### src/rtl/led_pattern_gen.sv
`timescale 1ns/1ps
// led_pattern_gen: multi-channel LED driver. Each channel can be off, on, blink or breathe.
// Each channel's mode and half-period are loaded at runtime over a valid/ready config port.
module led_pattern_gen #(
  parameter int          CHANNELS     = 4,
  parameter int          CNT_W        = 32,
  parameter int          PRESCALE     = 25200,
  parameter int          PWM_W        = 8,
  parameter logic [1:0]  DEFAULT_MODE = 2'b10,
  parameter int unsigned DEFAULT_HALF = 400
) (
  input  logic                PCLK,
  input  logic                RESET_n,
  input  logic                CFG_VALID,
  output logic                CFG_READY,
  input  logic [3:0]          CFG_CH,
  input  logic [1:0]          CFG_MODE,
  input  logic [CNT_W-1:0]    CFG_HALF,
  output logic                CFG_ERR,
  output logic                TICK,
  output logic [CHANNELS-1:0] LED
);

  localparam int               PS_W     = (PRESCALE > 1) ? $clog2(PRESCALE) : 1;
  localparam logic [PS_W-1:0]  PS_LAST  = PS_W'(PRESCALE - 1);
  localparam logic [CNT_W-1:0] HALF_RST = CNT_W'(DEFAULT_HALF);
  localparam logic [PWM_W-1:0] DUTY_TOP = '1;
  localparam logic [4:0]       CH_LIMIT = 5'(CHANNELS);

  typedef enum logic [1:0] {
    MODE_OFF     = 2'b00,
    MODE_ON      = 2'b01,
    MODE_BLINK   = 2'b10,
    MODE_BREATHE = 2'b11
  } mode_t;

  typedef enum logic {
    CFG_IDLE,
    CFG_HOLD
  } cfg_state_t;

  cfg_state_t          cfg_state;
  logic [PS_W-1:0]     presc_q;
  logic [PWM_W-1:0]    pwm_q;

  mode_t               mode_q     [CHANNELS];
  logic [CNT_W-1:0]    half_q     [CHANNELS];
  logic [CNT_W-1:0]    phase_q    [CHANNELS];
  logic [CNT_W-1:0]    phase_last [CHANNELS];
  logic [PWM_W-1:0]    duty_q     [CHANNELS];
  logic [CHANNELS-1:0] dir_down;
  logic [CHANNELS-1:0] blink_q;
  logic [CHANNELS-1:0] cfg_hit;
  logic [CHANNELS-1:0] wrap;

  logic accept;
  logic ch_invalid;

  assign accept     = CFG_VALID && CFG_READY;
  assign ch_invalid = ({1'b0, CFG_CH} >= CH_LIMIT);

  always_ff @(posedge PCLK or negedge RESET_n) begin
    if (!RESET_n) begin
      presc_q <= '0;
      TICK    <= 1'b0;
      pwm_q   <= '0;
    end else begin
      TICK    <= (presc_q == PS_LAST);
      presc_q <= (presc_q == PS_LAST) ? '0 : presc_q + PS_W'(1);
      pwm_q   <= pwm_q + PWM_W'(1);
    end
  end

  // One accepted write per two cycles: READY drops for the cycle after every accept.
  always_ff @(posedge PCLK or negedge RESET_n) begin
    if (!RESET_n) begin
      cfg_state <= CFG_IDLE;
      CFG_READY <= 1'b1;
      CFG_ERR   <= 1'b0;
    end else begin
      CFG_ERR <= 1'b0;
      case (cfg_state)
        CFG_IDLE: begin
          if (CFG_VALID) begin
            cfg_state <= CFG_HOLD;
            CFG_READY <= 1'b0;
            CFG_ERR   <= ch_invalid;
          end
        end
        CFG_HOLD: begin
          cfg_state <= CFG_IDLE;
          CFG_READY <= 1'b1;
        end
        default: begin
          cfg_state <= CFG_IDLE;
          CFG_READY <= 1'b1;
        end
      endcase
    end
  end

  always_comb begin
    cfg_hit = '0;
    wrap    = '0;
    for (int i = 0; i < CHANNELS; i++) begin
      phase_last[i] = (half_q[i] == '0) ? '0 : half_q[i] - CNT_W'(1);
      cfg_hit[i]    = accept && (CFG_CH == 4'(i));
      wrap[i]       = TICK && !cfg_hit[i] && (phase_q[i] == phase_last[i]);
    end
  end

  // A config write to a channel overrides any tick landing on that same edge.
  always_ff @(posedge PCLK or negedge RESET_n) begin
    if (!RESET_n) begin
      for (int i = 0; i < CHANNELS; i++) begin
        mode_q[i]  <= mode_t'(DEFAULT_MODE);
        half_q[i]  <= HALF_RST;
        phase_q[i] <= '0;
        duty_q[i]  <= '0;
      end
      dir_down <= '0;
      blink_q  <= '0;
      LED      <= '0;
    end else begin
      for (int i = 0; i < CHANNELS; i++) begin
        if (cfg_hit[i]) begin
          mode_q[i]   <= mode_t'(CFG_MODE);
          half_q[i]   <= CFG_HALF;
          phase_q[i]  <= '0;
          duty_q[i]   <= '0;
          dir_down[i] <= 1'b0;
          blink_q[i]  <= 1'b0;
        end else if (wrap[i]) begin
          phase_q[i] <= '0;
          blink_q[i] <= ~blink_q[i];
          if (!dir_down[i]) begin
            duty_q[i] <= duty_q[i] + PWM_W'(1);
            if (duty_q[i] == DUTY_TOP - PWM_W'(1)) dir_down[i] <= 1'b1;
          end else begin
            duty_q[i] <= duty_q[i] - PWM_W'(1);
            if (duty_q[i] == PWM_W'(1)) dir_down[i] <= 1'b0;
          end
        end else if (TICK) begin
          phase_q[i] <= phase_q[i] + CNT_W'(1);
        end

        case (mode_q[i])
          MODE_OFF:     LED[i] <= 1'b0;
          MODE_ON:      LED[i] <= 1'b1;
          MODE_BLINK:   LED[i] <= blink_q[i] ^ wrap[i];
          MODE_BREATHE: LED[i] <= (pwm_q < duty_q[i]);
          default:      LED[i] <= 1'b0;
        endcase
      end
    end
  end

endmodule

### config.mk
export PLATFORM = ihp-sg13g2
export DESIGN_NAME = led_pattern_gen
export DESIGN_NICKNAME = d
export VERILOG_FILES = /design/src/rtl/led_pattern_gen.sv
export SDC_FILE = /design/constraint.sdc
export NUM_CORES = 1
export LEC_CHECK = 0
export ABC_AREA = 1
export BUFFER_PORTS_ARGS = -buffer_cell sg13g2_buf_2
export CAP_MARGIN = 20
export CORE_MARGIN = 20
export CORE_UTILIZATION = 63
export CTS_CLUSTER_SIZE = 8
export DETAILED_ROUTE_END_ITERATION = 8
export PLACE_DENSITY = 0.91
export REMOVE_ABC_BUFFERS = 1
export SLEW_MARGIN = 20
export SYNTH_ARGS = -nofsm -noshare
export SYNTH_HDL_FRONTEND = slang
export SYNTH_SLANG_ARGS = --single-unit
export TNS_END_PERCENT = 10
### constraint.sdc
create_clock -name PCLK -period 3.5 [get_ports PCLK]
set_clock_uncertainty 0.2 [all_clocks]
set_input_delay 0.35 -clock PCLK [delete_from_list [all_inputs] [get_ports PCLK]]
set_output_delay 0.35 -clock PCLK [all_outputs]
set_load 0.01 [all_outputs]
==> impl_summary.txt, run 1 <==
----------------------------------------------------
[Status]
  Result of the run ... finished, violations left
  Failing checks ... setup timing

[Final layout]
  Commonest non-fill, non-tap cells in the layout ... sg13g2_nand2_1, sg13g2_dfrbpq_1, sg13g2_inv_1, sg13g2_o21ai_1, sg13g2_nor2_1
  Fill cell total of the finished layout ... between 2,000 and 3,000
  Most common library cell in the layout ignoring fill and taps ... sg13g2_nand2_1
  Total Nets Final ... approximately 2,900
  Diodes inserted ... 0
  Proportion of layout cells with a drive suffix above 1 ... 9.98%
  Filler-free cell count of the finished design ... 2,896
  Post-route design area ... 40,700 um^2
  P&R area growth vs syn ... 7.79%

[Detailed routing]
  Vias ... 19,500
  Router iterations before antenna repair ... 4
  Final ANT Viol Nets ... 0
  Number of design-rule violations left by the first detailed-router iteration ... 1,398
  DRC errors left ... 0
  Routed len/inst ... 26.6 um
  Number of vias per cell after detailed routing ... 6.72
  Drt total wl ... 77,000 um

[Floorplanning]
  Core area ... 59,100 um^2
  Rows ... 64
  Top Ports ... 48
  Floorplan die width ... 285 um
  Die span in y ... 285 um
  Inserted tap cell count ... 0
  Starting density of the core ... between 60% and 70%
  Die area ... 81,200 um^2

[Pwr]
  Combinational share of power ... 16.8%
  Total power per unit cell area ... 288 nW/um^2
  Static leakage ... around 1400 nW
  Part of the total power dissipated in the clock network ... between 20 and 30%
  Worst vdd ir ... 6.45 mV
  Part of the total power dissipated in sequential elements ... 55.0%
  Switching part of the total power ... about a quarter
  Internal power consumption ... roughly 0.009 W
  Switching Power ... 0.00277 W

[Timing]
  Final Max Slew Viols ... 0
  Setup repair after global routing missed its margin ... yes
  Hold violation count in the final report ... 0
  Final setup margin ... -0.112 ns
  Shortest clock period the worst path allows after layout ... 3.61 ns
  Number of setup violations in the final report ... 24
  Maximum clock rate ... approximately 280 MHz
  Tightest slew margin relative to the limit ... 76.6%
  Period utilisation layout ... 103%
  Least-Margin Pin Slew ... 0.586 ns
  Number of max-fanout violations in the final report ... 0

[Yosys]
  Post-synthesis register bit count ... 335
  Predominant post-synthesis flop cell ... sg13g2_dfrbpq_1
  Combinational family with the most area after synthesis ... simple AND/OR/NAND/NOR gates
  Post-Synthesis Cells ... 2,757
  Number of warnings printed during yosys synthesis ... 1
  Simple-gate share of the synthesized area ... 27.3%
  Seq/Total Area, Yosys ... between 40% and 50%
  Synth Cell Area ... 37,800 um^2
  Compound-Gate Fraction of Synth Area ... 10.7%
  Syn_area_per_cell ... 13.7 um^2
  Distinct cell type count of the synthesized netlist ... 35
  Portion of netlist area occupied by mux cells ... less than 1%
  Post-synthesis xor/xnor area fraction ... 7.64%

[Placement]
  Post-detailed-placement half-perimeter wirelength ... between 50,000 and 60,000 um
  Weighted congestion reported at the end of routability-driven placement ... 0.493
  Placed cell count ... 2,761
  DP Area ... 37,300 um^2
  I/O Buffers ... 47

[Clocking]
  TritonCTS sink count ... 335
  Largest buffer count on any clock path ... 3
  TritonCTS clock tree ... done
  Reg clk slew, reported paths ... ~0.03 ns
  Number of levels in the clock H-tree ... 3
  Clock root buffer master ... sg13g2_buf_8
  CTS Buf Count ... 51
  Clock network latency to the later pin of the worst-skew pair ... 0.32 ns
  CTS hold repair buffers ... 0

[Global route]
  Global router's overall resource usage ... 11.7%
  Largest net degree at the start of global routing ... 9
  Vias in the first global route ... 17,300
  Total grt overflow ... 0
  Wire length of the first global-routing pass ... between 100,000 and 150,000 um
  Initial antenna violation count ... 0

[Setup path]
  Worst Path Arrival ... 3.61 ns
  Required time of the worst setup path ... 3.50 ns
  Startpoint-to-endpoint class of the critical path ... flop to flop
  Peak fanout along the critical path ... 8
  Category of the worst setup path capture point ... flop
  CP startpoint kind ... flop

[Min path]
  Class of the worst hold path ... primary input to flop

[Run]
  Max-cap violations ... 0

----------------------------------------------------
-- metrics by stage --
stage | util [%] | setup TNS, ns | setup slack, ns | total power, W | hold slack, ns
4_1_cts | 67.2 | -0.0133 | -0.00679 | 0.0116 | 0.00928
3_5_place_dp | 63.0 | -0.713 | -0.101 | 0.00830 | 0.0614
6_report | 68.9 | -1.66 | -0.112 | 0.0117 | 0.0328
3_3_place_gp | 63.0 | 0 | 0.0276 | 0.00815 | 0.0525
2_1_floorplan | - | -13.21 | -0.475 | 0.00772 | 0.0393
5_1_grt | 68.9 | -17.90 | -0.258 | 0.0121 | 0.0112
-- kinds of logic after synthesis --
family | after synthesis
mux | 3
flops | 335
xor+xnor | 199
buf+inv | 544
simple gates | 1240
compound gates | 436
-- critical path: stages, from the launching register on --
cell and delay [ns]:
sg13g2_dfrbpq_2 0.19, sg13g2_nor2_2 0.09, sg13g2_nand3_1 0.16, sg13g2_nor2_2 0.11
sg13g2_nand2b_1 0.10, sg13g2_nor2_2 0.11, sg13g2_nand3_1 0.16, sg13g2_nor2_2 0.12
sg13g2_nand2b_2 0.10, sg13g2_nor2_2 0.11, sg13g2_nand2b_2 0.10, sg13g2_nor2_2 0.09
sg13g2_nand2b_2 0.09, sg13g2_nor3_2 0.16, sg13g2_buf_2 0.12, sg13g2_nand2_1 0.09
sg13g2_a21oi_1 0.11, sg13g2_xnor2_1 0.14, sg13g2_nor2_1 0.11, sg13g2_nand3_1 0.11
sg13g2_nor4_1 0.23, sg13g2_nand4_1 0.18, sg13g2_buf_2 0.13, sg13g2_nand2_2 0.10
sg13g2_buf_8 0.13, sg13g2_mux2_1 0.15
-- per-layer routing --
layer / GRT usage, % / up-vias / wire [um]
Metal5: 0 / - / 146
Metal1: - / 9347 / -
Metal4: 1.04 / 22 / 8150
Metal3: 16.2 / 1294 / 29300
Metal2: 31.3 / 8792 / 39400
-- state kept, by name, summed over array words and instances (netlist names) --
signal and count:
presc_q 15, dir_down 4, phase_q 128, CFG_ERR 1
TICK 1, pwm_q 8, CFG_READY 1, LED 4
half_q 128, blink_q 4, mode_q 8, cfg_state 1
duty_q 32
-- area by class of cell --
type                    count  area (um^2)  share of cell area, %
multi-input cells        1878        17600                   43.2
flip-flops and latches    335        16400                   40.3
repair buffers            307         2590                   6.36
inverters                 318         1740                   4.28
clock buffers              57         2390                   5.86
clock inverters             1         5.44                 0.0134
-- power by group through the flow --
stage                     logic [W]  clock network [W]  registers, W
after floorplan             0.00139                  0       0.00633
after CTS                   0.00186            0.00331       0.00644
after detailed placement    0.00183                  0       0.00647
after global routing        0.00217            0.00345       0.00652
final                       0.00197            0.00331       0.00647
after global placement      0.00171                  0       0.00644
-- cells in the mapped netlist, types with 34 or more instances --
library cell | n | share of area, %
sg13g2_nand2_1 | 504 | 9.7
sg13g2_dfrbpq_1 | 335 | 43
sg13g2_inv_1 | 314 | 4.5
sg13g2_o21ai_1 | 305 | 7.3
sg13g2_nor2_1 | 252 | 4.8
sg13g2_xnor2_1 | 176 | 6.8
sg13g2_buf_1 | 156 | 3.0
sg13g2_nand3_1 | 121 | 2.9
sg13g2_nor3_1 | 112 | 2.7
sg13g2_a21oi_1 | 94 | 2.3
sg13g2_nand4_1 | 48 | 1.4
sg13g2_nand2b_1 | 40 | 0.96
sg13g2_nor4_1 | 34 | 0.98
-- final timing paths --
kind,end,startpoint,slack (ns),cells past startpoint
worst max-delay path,duty_q[31],half_q[96],-0.11,25
worst min-delay path,mode_q[7],CFG_MODE[1],0.03,2
worst max register to register,duty_q[31],half_q[96],-0.11,25
worst min register to register,presc_q[1],presc_q[1],0.07,1
max in group asynchronous,half_q[84],RESET_n,1.98,5
min in group asynchronous,blink_q[3],RESET_n,0.23,2
-- repair_timing --
item,CTS,global route
setup buffers,5,72
pin swaps,2,67
setup endpoints to repair,88,172
gates resized for setup,6,113
Power figures use the tool's default switching activity.
==> run 2: changes to the inputs <==
SKIP_LAST_GASP = 1   (was unset)
==> impl_summary.txt, run 2 (same netlist as run 1, synthesis figures left out) <==
----------------------------------------------------
[Clocking]
  Largest buffer count on any clock path ... 3 (unchanged)
  TritonCTS sink count ... 335 (unchanged)
  TritonCTS clock tree ... done (unchanged)
  Clock network latency to the later pin of the worst-skew pair ... 0.33 ns (was 0.32 ns)
  CTS Buf Count ... 51 (unchanged)
  Clock root buffer master ... sg13g2_buf_8 (unchanged)
  Number of levels in the clock H-tree ... 3 (unchanged)
  CTS hold repair buffers ... 0 (unchanged)
  Reg clk slew, reported paths ... 0.03 ns (about the same)

[Detailed routing]
  Final ANT Viol Nets ... 0 (unchanged)
  Number of vias per cell after detailed routing ... 6.74 (was 6.72)
  Drt total wl ... 76,900 um (was 77,000 um)
  Detailed-routing wirelength on Metal2 ... 39,100 um (was 39,400 um)
  Vias ... 19,500 (about the same)
  Detail Route Metal3 WL ... 29,600 um (was 29,300 um)
  DRC errors left ... 0 (unchanged)
  Routed Metal4 length ... 8190 um (was 8150 um)
  Routed len/inst ... 26.6 um (about the same)
  Number of design-rule violations left by the first detailed-router iteration ... 1,460 (was 1,398)
  Top sig layer ... Metal5 (unchanged)
  Router iterations before antenna repair ... 5 (was 4)

[Setup path]
  Startpoint-to-endpoint class of the critical path ... flop to flop (unchanged)
  Worst-path cell chain ... nor2_2 -> nand3_1 -> nor2_2 -> nand2b_1 -> nor2_2 -> nand3_1 -> nor2_2 -> nand2b_2 -> nor2_2 -> nand2b_2 -> nor2_2 -> nand2b_2 -> nor3_2 -> nand4_1 -> xnor2_1 -> o21ai_1 -> nand2_1 -> nor4_2 -> nand2_1 -> nor3_2 -> nand3_1 -> nand2_2 -> buf_2 -> o21ai_1
  Category of the worst setup path capture point ... flop (unchanged)
  Worst-path cell with the longest stage delay ... sg13g2_nand3_1 (was sg13g2_nor4_1)
  Worst Path Arrival ... 3.57 ns (was 3.61 ns)
  Required time of the worst setup path ... 3.51 ns (was 3.50 ns)
  CP startpoint kind ... flop (unchanged)
  Peak fanout along the critical path ... 8 (unchanged)
  Cell with the most instances on the worst path ... sg13g2_nor2_2 (unchanged)
  Delay of the slowest cell on the worst path ... 0.20 ns (was 0.23 ns)

[Final layout]
  Post-route design area ... 40,700 um^2 (about the same)
  Filler-free cell count of the finished design ... 2,896 (unchanged)
  Proportion of layout cells with a drive suffix above 1 ... 9.81% (was 9.98%)
  Diodes inserted ... 0 (unchanged)
  Largest registers ... half_q: 128 flops, phase_q: 128 flops, duty_q: 32 flops (unchanged)
  P&R area growth vs syn ... 7.58% (was 7.79%)
  Utilization after layout ... 68.8% (was 68.9%)
  Commonest non-fill, non-tap cells in the layout ... sg13g2_nand2_1, sg13g2_dfrbpq_1, sg13g2_inv_1, sg13g2_o21ai_1, sg13g2_nor2_1 (unchanged)
  Total Nets Final ... 2,932 (unchanged)
  Most common library cell in the layout ignoring fill and taps ... sg13g2_nand2_1 (unchanged)

[Timing]
  Final Max Slew Viols ... 0 (unchanged)
  Shortest clock period the worst path allows after layout ... 3.56 ns (was 3.61 ns)
  Number of setup violations in the final report ... 12 (was 24)
  Final setup margin ... -0.0646 ns (was -0.112 ns)
  Maximum clock rate ... 281 MHz (was 277 MHz)
  Number of max-fanout violations in the final report ... 0 (unchanged)
  Tightest slew margin relative to the limit ... 76.7% (was 76.6%)
  Period utilisation layout ... 102% (was 103%)
  Least-Margin Pin Slew ... 0.583 ns (was 0.586 ns)
  Setup repair after global routing missed its margin ... yes (unchanged)
  Hold violation count in the final report ... 0 (unchanged)

[Floorplanning]
  Core area ... 59,100 um^2 (unchanged)
  Rows ... 64 (unchanged)
  Starting density of the core ... 64.0% (unchanged)
  Inserted tap cell count ... 0 (unchanged)
  Die area ... 81,200 um^2 (unchanged)
  Top Ports ... 48 (unchanged)
  Die span in y ... 285 um (unchanged)
  Floorplan die width ... 285 um (unchanged)

[Global route]
  Largest net degree at the start of global routing ... 9 (unchanged)
  Wire length of the first global-routing pass ... 115,000 um (about the same)
  Initial antenna violation count ... 0 (unchanged)
  Vias in the first global route ... 17,300 (about the same)
  Global router's overall resource usage ... 11.7% (about the same)
  Total grt overflow ... 0 (unchanged)

[Placement]
  I/O Buffers ... 47 (unchanged)
  Post-detailed-placement half-perimeter wirelength ... 57,100 um (unchanged)
  Weighted congestion reported at the end of routability-driven placement ... 0.493 (unchanged)
  DP Area ... 37,300 um^2 (unchanged)
  Placed cell count ... 2,761 (unchanged)

[Pwr]
  Static leakage ... 1440 nW (about the same)
  Total power per unit cell area ... 289 nW/um^2 (was 288 nW/um^2)
  Worst vdd ir ... 6.45 mV (about the same)

[Status]
  Result of the run ... finished, violations left (unchanged)
  Failing checks ... setup timing (unchanged)

[Run]
  Max-cap violations ... 0 (unchanged)

[Min path]
  Class of the worst hold path ... primary input to flop (unchanged)

----------------------------------------------------
run 2: cell count changes in the layout (fill, tap and decap cells not counted):
cell            change
sg13g2_buf_8        -5
sg13g2_nand2_1      +3
sg13g2_buf_2        +1
sg13g2_buf_1        +2
sg13g2_nand2_2      -3
sg13g2_buf_4        +2
run 2: layout make-up:
type	instances	area, um^2
multi-input cells	1878	17600
flip-flops and latches	335	16400
repair buffers	307	2530
clock buffers	57	2390
fillers	2593	18400
clock inverters	1	5.44
inverters	318	1740
run 2: worst paths after layout:
kind | slack [ns] | cells past startpoint | from | end
max | -0.06 | 24 | half_q[96] | phase_q[108]
min | 0.03 | 2 | CFG_MODE[1] | mode_q[7]
max reg2reg | -0.06 | 24 | half_q[96] | phase_q[108]
min reg2reg | 0.07 | 1 | presc_q[1] | presc_q[1]
max in group asynchronous | 1.99 | 5 | RESET_n | half_q[84]
min in group asynchronous | 0.23 | 2 | RESET_n | blink_q[3]
run 2: through the flow:
stage	power [W]	worst slack [ns]	hold WS [ns]	TNS, ns
finish	0.0118	-0.0646	0.0329	-0.523
floorplan	0.00772	-0.475	0.0393	-13.21
CTS	0.0116	-0.0511	0.00928	-0.352
global route	0.0121	-0.266	0.0112	-16.50
detailed placement	0.00830	-0.101	0.0614	-0.713
global placement	0.00815	0.0276	0.0525	0
run 2: critical path, delay by kind of cell, from the launching register on:
| family | cells | cell delay (ns) |
|---|---|---|
| flops | 1 | 0.19 |
| xor+xnor | 1 | 0.17 |
| compound gates | 2 | 0.22 |
| simple gates | 20 | 2.48 |
| buf+inv | 1 | 0.18 |
run 2: repair_timing:
item,4_1_cts,5_1_grt
gates resized for setup,3,103
setup buffers,5,72
setup endpoints to repair,88,172
pin swaps,2,67
run 2: power breakdown:
part           switching, W  total [W]  internal (W)
registers          0.000464    0.00646       0.00600
logic               0.00117    0.00197      0.000807
clock network       0.00114    0.00332       0.00217
run 2: per-layer routing:
metal | global-route usage [%] | up-vias
Metal1 | - | 9343
Metal2 | 31.3 | 8873
Metal3 | 16.2 | 1301
Metal4 | 1.04 | 14
Metal5 | 0 | -
==> run 3: changes to the inputs <==
PLACE_DENSITY = 0.95   (was 0.91)
==> impl_summary.txt, run 3 (same netlist as run 1, synthesis figures left out) <==
----------------------------------------------------
[Status]
  Result of the run ... finished, violations left (unchanged)
  Failing checks ... setup timing (unchanged)

[Setup path]
  Peak fanout along the critical path ... 7 (was 8)
  CP startpoint kind ... flop (unchanged)
  Register-to-register path setup slack ... -0.04 ns (was -0.06 ns)
  Startpoint-to-endpoint class of the critical path ... flop to flop (unchanged)
  Worst Path Arrival ... 3.53 ns (was 3.57 ns)
  Required time of the worst setup path ... 3.49 ns (was 3.51 ns)
  Category of the worst setup path capture point ... flop (unchanged)

[Clocking]
  Number of levels in the clock H-tree ... 3 (unchanged)
  TritonCTS clock tree ... done (unchanged)
  Clock root buffer master ... sg13g2_buf_8 (unchanged)
  Largest buffer count on any clock path ... 3 (unchanged)
  Reg clk slew, reported paths ... 0.03 ns (about the same)
  CTS Buf Count ... 51 (unchanged)
  TritonCTS sink count ... 335 (unchanged)
  Clock network latency to the later pin of the worst-skew pair ... 0.33 ns (about the same)

[Detailed routing]
  Routed Metal4 length ... 9840 um (was 8190 um)
  Number of design-rule violations left by the first detailed-router iteration ... 1,736 (was 1,460)
  Number of vias per cell after detailed routing ... 6.89 (was 6.74)
  Final ANT Viol Nets ... 0 (unchanged)
  Router iterations before antenna repair ... 5 (unchanged)
  DRC errors left ... 0 (unchanged)
  Vias ... 20,100 (was 19,500)
  Detailed-routing wirelength on Metal2 ... 39,000 um (was 39,100 um)
  Detail Route Metal3 WL ... 30,100 um (was 29,600 um)
  Routed len/inst ... 27.2 um (was 26.6 um)
  Drt total wl ... 79,200 um (was 76,900 um)

[Floorplanning]
  Floorplan die width ... 285 um (unchanged)
  Starting density of the core ... 64.0% (unchanged)
  Top Ports ... 48 (unchanged)
  Rows ... 64 (unchanged)
  Die area ... 81,200 um^2 (unchanged)
  Die span in y ... 285 um (unchanged)
  Core area ... 59,100 um^2 (unchanged)
  Inserted tap cell count ... 0 (unchanged)

[Timing]
  Tightest slew margin relative to the limit ... 80.4% (was 76.7%)
  Shortest clock period the worst path allows after layout ... 3.54 ns (was 3.56 ns)
  Tightest hold margin ... 0.0452 ns (was 0.0329 ns)
  Maximum clock rate ... 283 MHz (was 281 MHz)
  Number of setup violations in the final report ... 10 (was 12)
  Least-Margin Pin Slew ... 0.492 ns (was 0.583 ns)
  Hold violation count in the final report ... 0 (unchanged)
  Number of max-fanout violations in the final report ... 0 (unchanged)
  Period utilisation layout ... 101% (was 102%)
  Final Max Slew Viols ... 0 (unchanged)
  Final setup margin ... -0.0359 ns (was -0.0646 ns)
  Setup repair after global routing missed its margin ... yes (unchanged)

[Global route]
  Largest net degree at the start of global routing ... 9 (unchanged)
  Vias in the first global route ... 17,600 (was 17,300)
  Initial antenna violation count ... 0 (unchanged)
  Wire length of the first global-routing pass ... 118,000 um (was 115,000 um)
  Total grt overflow ... 0 (unchanged)
  Global router's overall resource usage ... 12.0% (was 11.7%)

[Final layout]
  Most common library cell in the layout ignoring fill and taps ... sg13g2_nand2_1 (unchanged)
  Total Nets Final ... 2,951 (was 2,932)
  Filler-free cell count of the finished design ... 2,915 (was 2,896)
  Area of combinational cells with multiple inputs ... 17,600 um^2 (about the same)
  Fill cell total of the finished layout ... 2,502 (was 2,593)
  Proportion of layout cells with a drive suffix above 1 ... 9.57% (was 9.81%)
  Diodes inserted ... 0 (unchanged)
  Commonest non-fill, non-tap cells in the layout ... sg13g2_nand2_1, sg13g2_dfrbpq_1, sg13g2_inv_1, sg13g2_o21ai_1, sg13g2_buf_1 (was sg13g2_nand2_1, sg13g2_dfrbpq_1, sg13g2_inv_1, sg13g2_o21ai_1, sg13g2_nor2_1)
  Largest registers ... half_q: 128 flops, phase_q: 128 flops, duty_q: 32 flops (unchanged)
  Reg area ... 16,400 um^2 (about the same)
  Utilization after layout ... 69.1% (was 68.8%)
  Post-route design area ... 40,800 um^2 (was 40,700 um^2)
  P&R area growth vs syn ... 8.01% (was 7.58%)

[Placement]
  DP Area ... 37,300 um^2 (about the same)
  Post-detailed-placement half-perimeter wirelength ... 56,900 um (was 57,100 um)
  Placed cell count ... 2,761 (unchanged)
  I/O Buffers ... 47 (unchanged)
  Worst slack, placed ... -0.149 ns (was -0.101 ns)
  Weighted congestion reported at the end of routability-driven placement ... 0.491 (was 0.493)

[Min path]
  Class of the worst hold path ... primary input to flop (unchanged)

[Pwr]
  Total power per unit cell area ... 288 nW/um^2 (was 289 nW/um^2)
  Static leakage ... 1450 nW (was 1440 nW)
  Worst vdd ir ... 6.92 mV (was 6.45 mV)

[Run]
  Max-cap violations ... 0 (unchanged)

----------------------------------------------------
-- run 3: cell types whose count changed in the layout (fill, tap and decap cells not counted), moves of 3 or more --
| cell | previous run | this run |
|---|---|---|
| sg13g2_buf_2 | 68 | 72 |
| sg13g2_buf_8 | 14 | 18 |
| sg13g2_buf_4 | 13 | 9 |
| sg13g2_nand2_1 | 479 | 485 |
| sg13g2_nor2_2 | 49 | 46 |
| sg13g2_buf_1 | 221 | 235 |
| sg13g2_nand2_2 | 47 | 41 |
| sg13g2_nor2_1 | 231 | 234 |
-- run 3: worst paths after layout --
path | end | depth (start not counted) | from
min in group asynchronous | LED[3] | 1 | RESET_n
max reg2reg | duty_q[25] | 25 | half_q[96]
min | cfg_state | 3 | CFG_VALID
min reg2reg | CFG_READY | 1 | cfg_state
max | duty_q[25] | 25 | half_q[96]
max in group asynchronous | half_q[34] | 6 | RESET_n
-- run 3: cell type report --
class                      count  area share (%)
clock buffer                  57            5.85
clock inverter                 1          0.0133
sequential                   335            40.2
timing repair buffer         326            6.66
inverter                     318            4.27
multi-input combinational   1878            43.0
-- run 3: where the power goes --
part / switching [W] / internal (W)
registers: 0.000465 / 0.00600
logic: 0.00117 / 0.000815
clock network: 0.00114 / 0.00217
-- run 3: worst max-delay path, stage by stage (launching register included) --
cell and delay, ns:
sg13g2_dfrbpq_2 0.20, sg13g2_nor2_2 0.10, sg13g2_nand3_1 0.15, sg13g2_nor2_2 0.12, sg13g2_nand2b_1 0.13, sg13g2_nor2_2 0.13
sg13g2_nand3_1 0.18, sg13g2_nor2_2 0.13, sg13g2_nand2b_2 0.11, sg13g2_nor2_2 0.11, sg13g2_nand2b_2 0.09, sg13g2_nor2_2 0.08
sg13g2_nand2b_2 0.07, sg13g2_nor3_2 0.15, sg13g2_nand4_1 0.21, sg13g2_xnor2_1 0.16, sg13g2_o21ai_1 0.14, sg13g2_nand4_1 0.15
sg13g2_nor3_1 0.14, sg13g2_nand4_1 0.13, sg13g2_buf_2 0.12, sg13g2_nand2_2 0.06, sg13g2_buf_8 0.10, sg13g2_buf_2 0.10
sg13g2_nand3_1 0.10, sg13g2_o21ai_1 0.06
-- run 3: layer usage --
layer / share of wire (%) / GRT usage [%]
Metal3: 38 / 16.4
Metal2: 49 / 32.4
Metal5: 0.30 / 0
Metal4: 12 / 1.08
-- run 3: repair_timing --
action,CTS,global route
resized for setup,9,95
setup endpoints to repair,63,172
hold endpoints to repair,0,1
hold buffers,0,1
pin swaps,3,62
setup buffers,3,92
-- run 3: through the flow --
step | total power [W] | setup TNS (ns)
final | 0.0118 | -0.0961
after global routing | 0.0121 | -22.08
after CTS | 0.0116 | -0.903
after detailed placement | 0.00828 | -2.80
after global placement | 0.00813 | 0
after floorplan | 0.00772 | -13.21
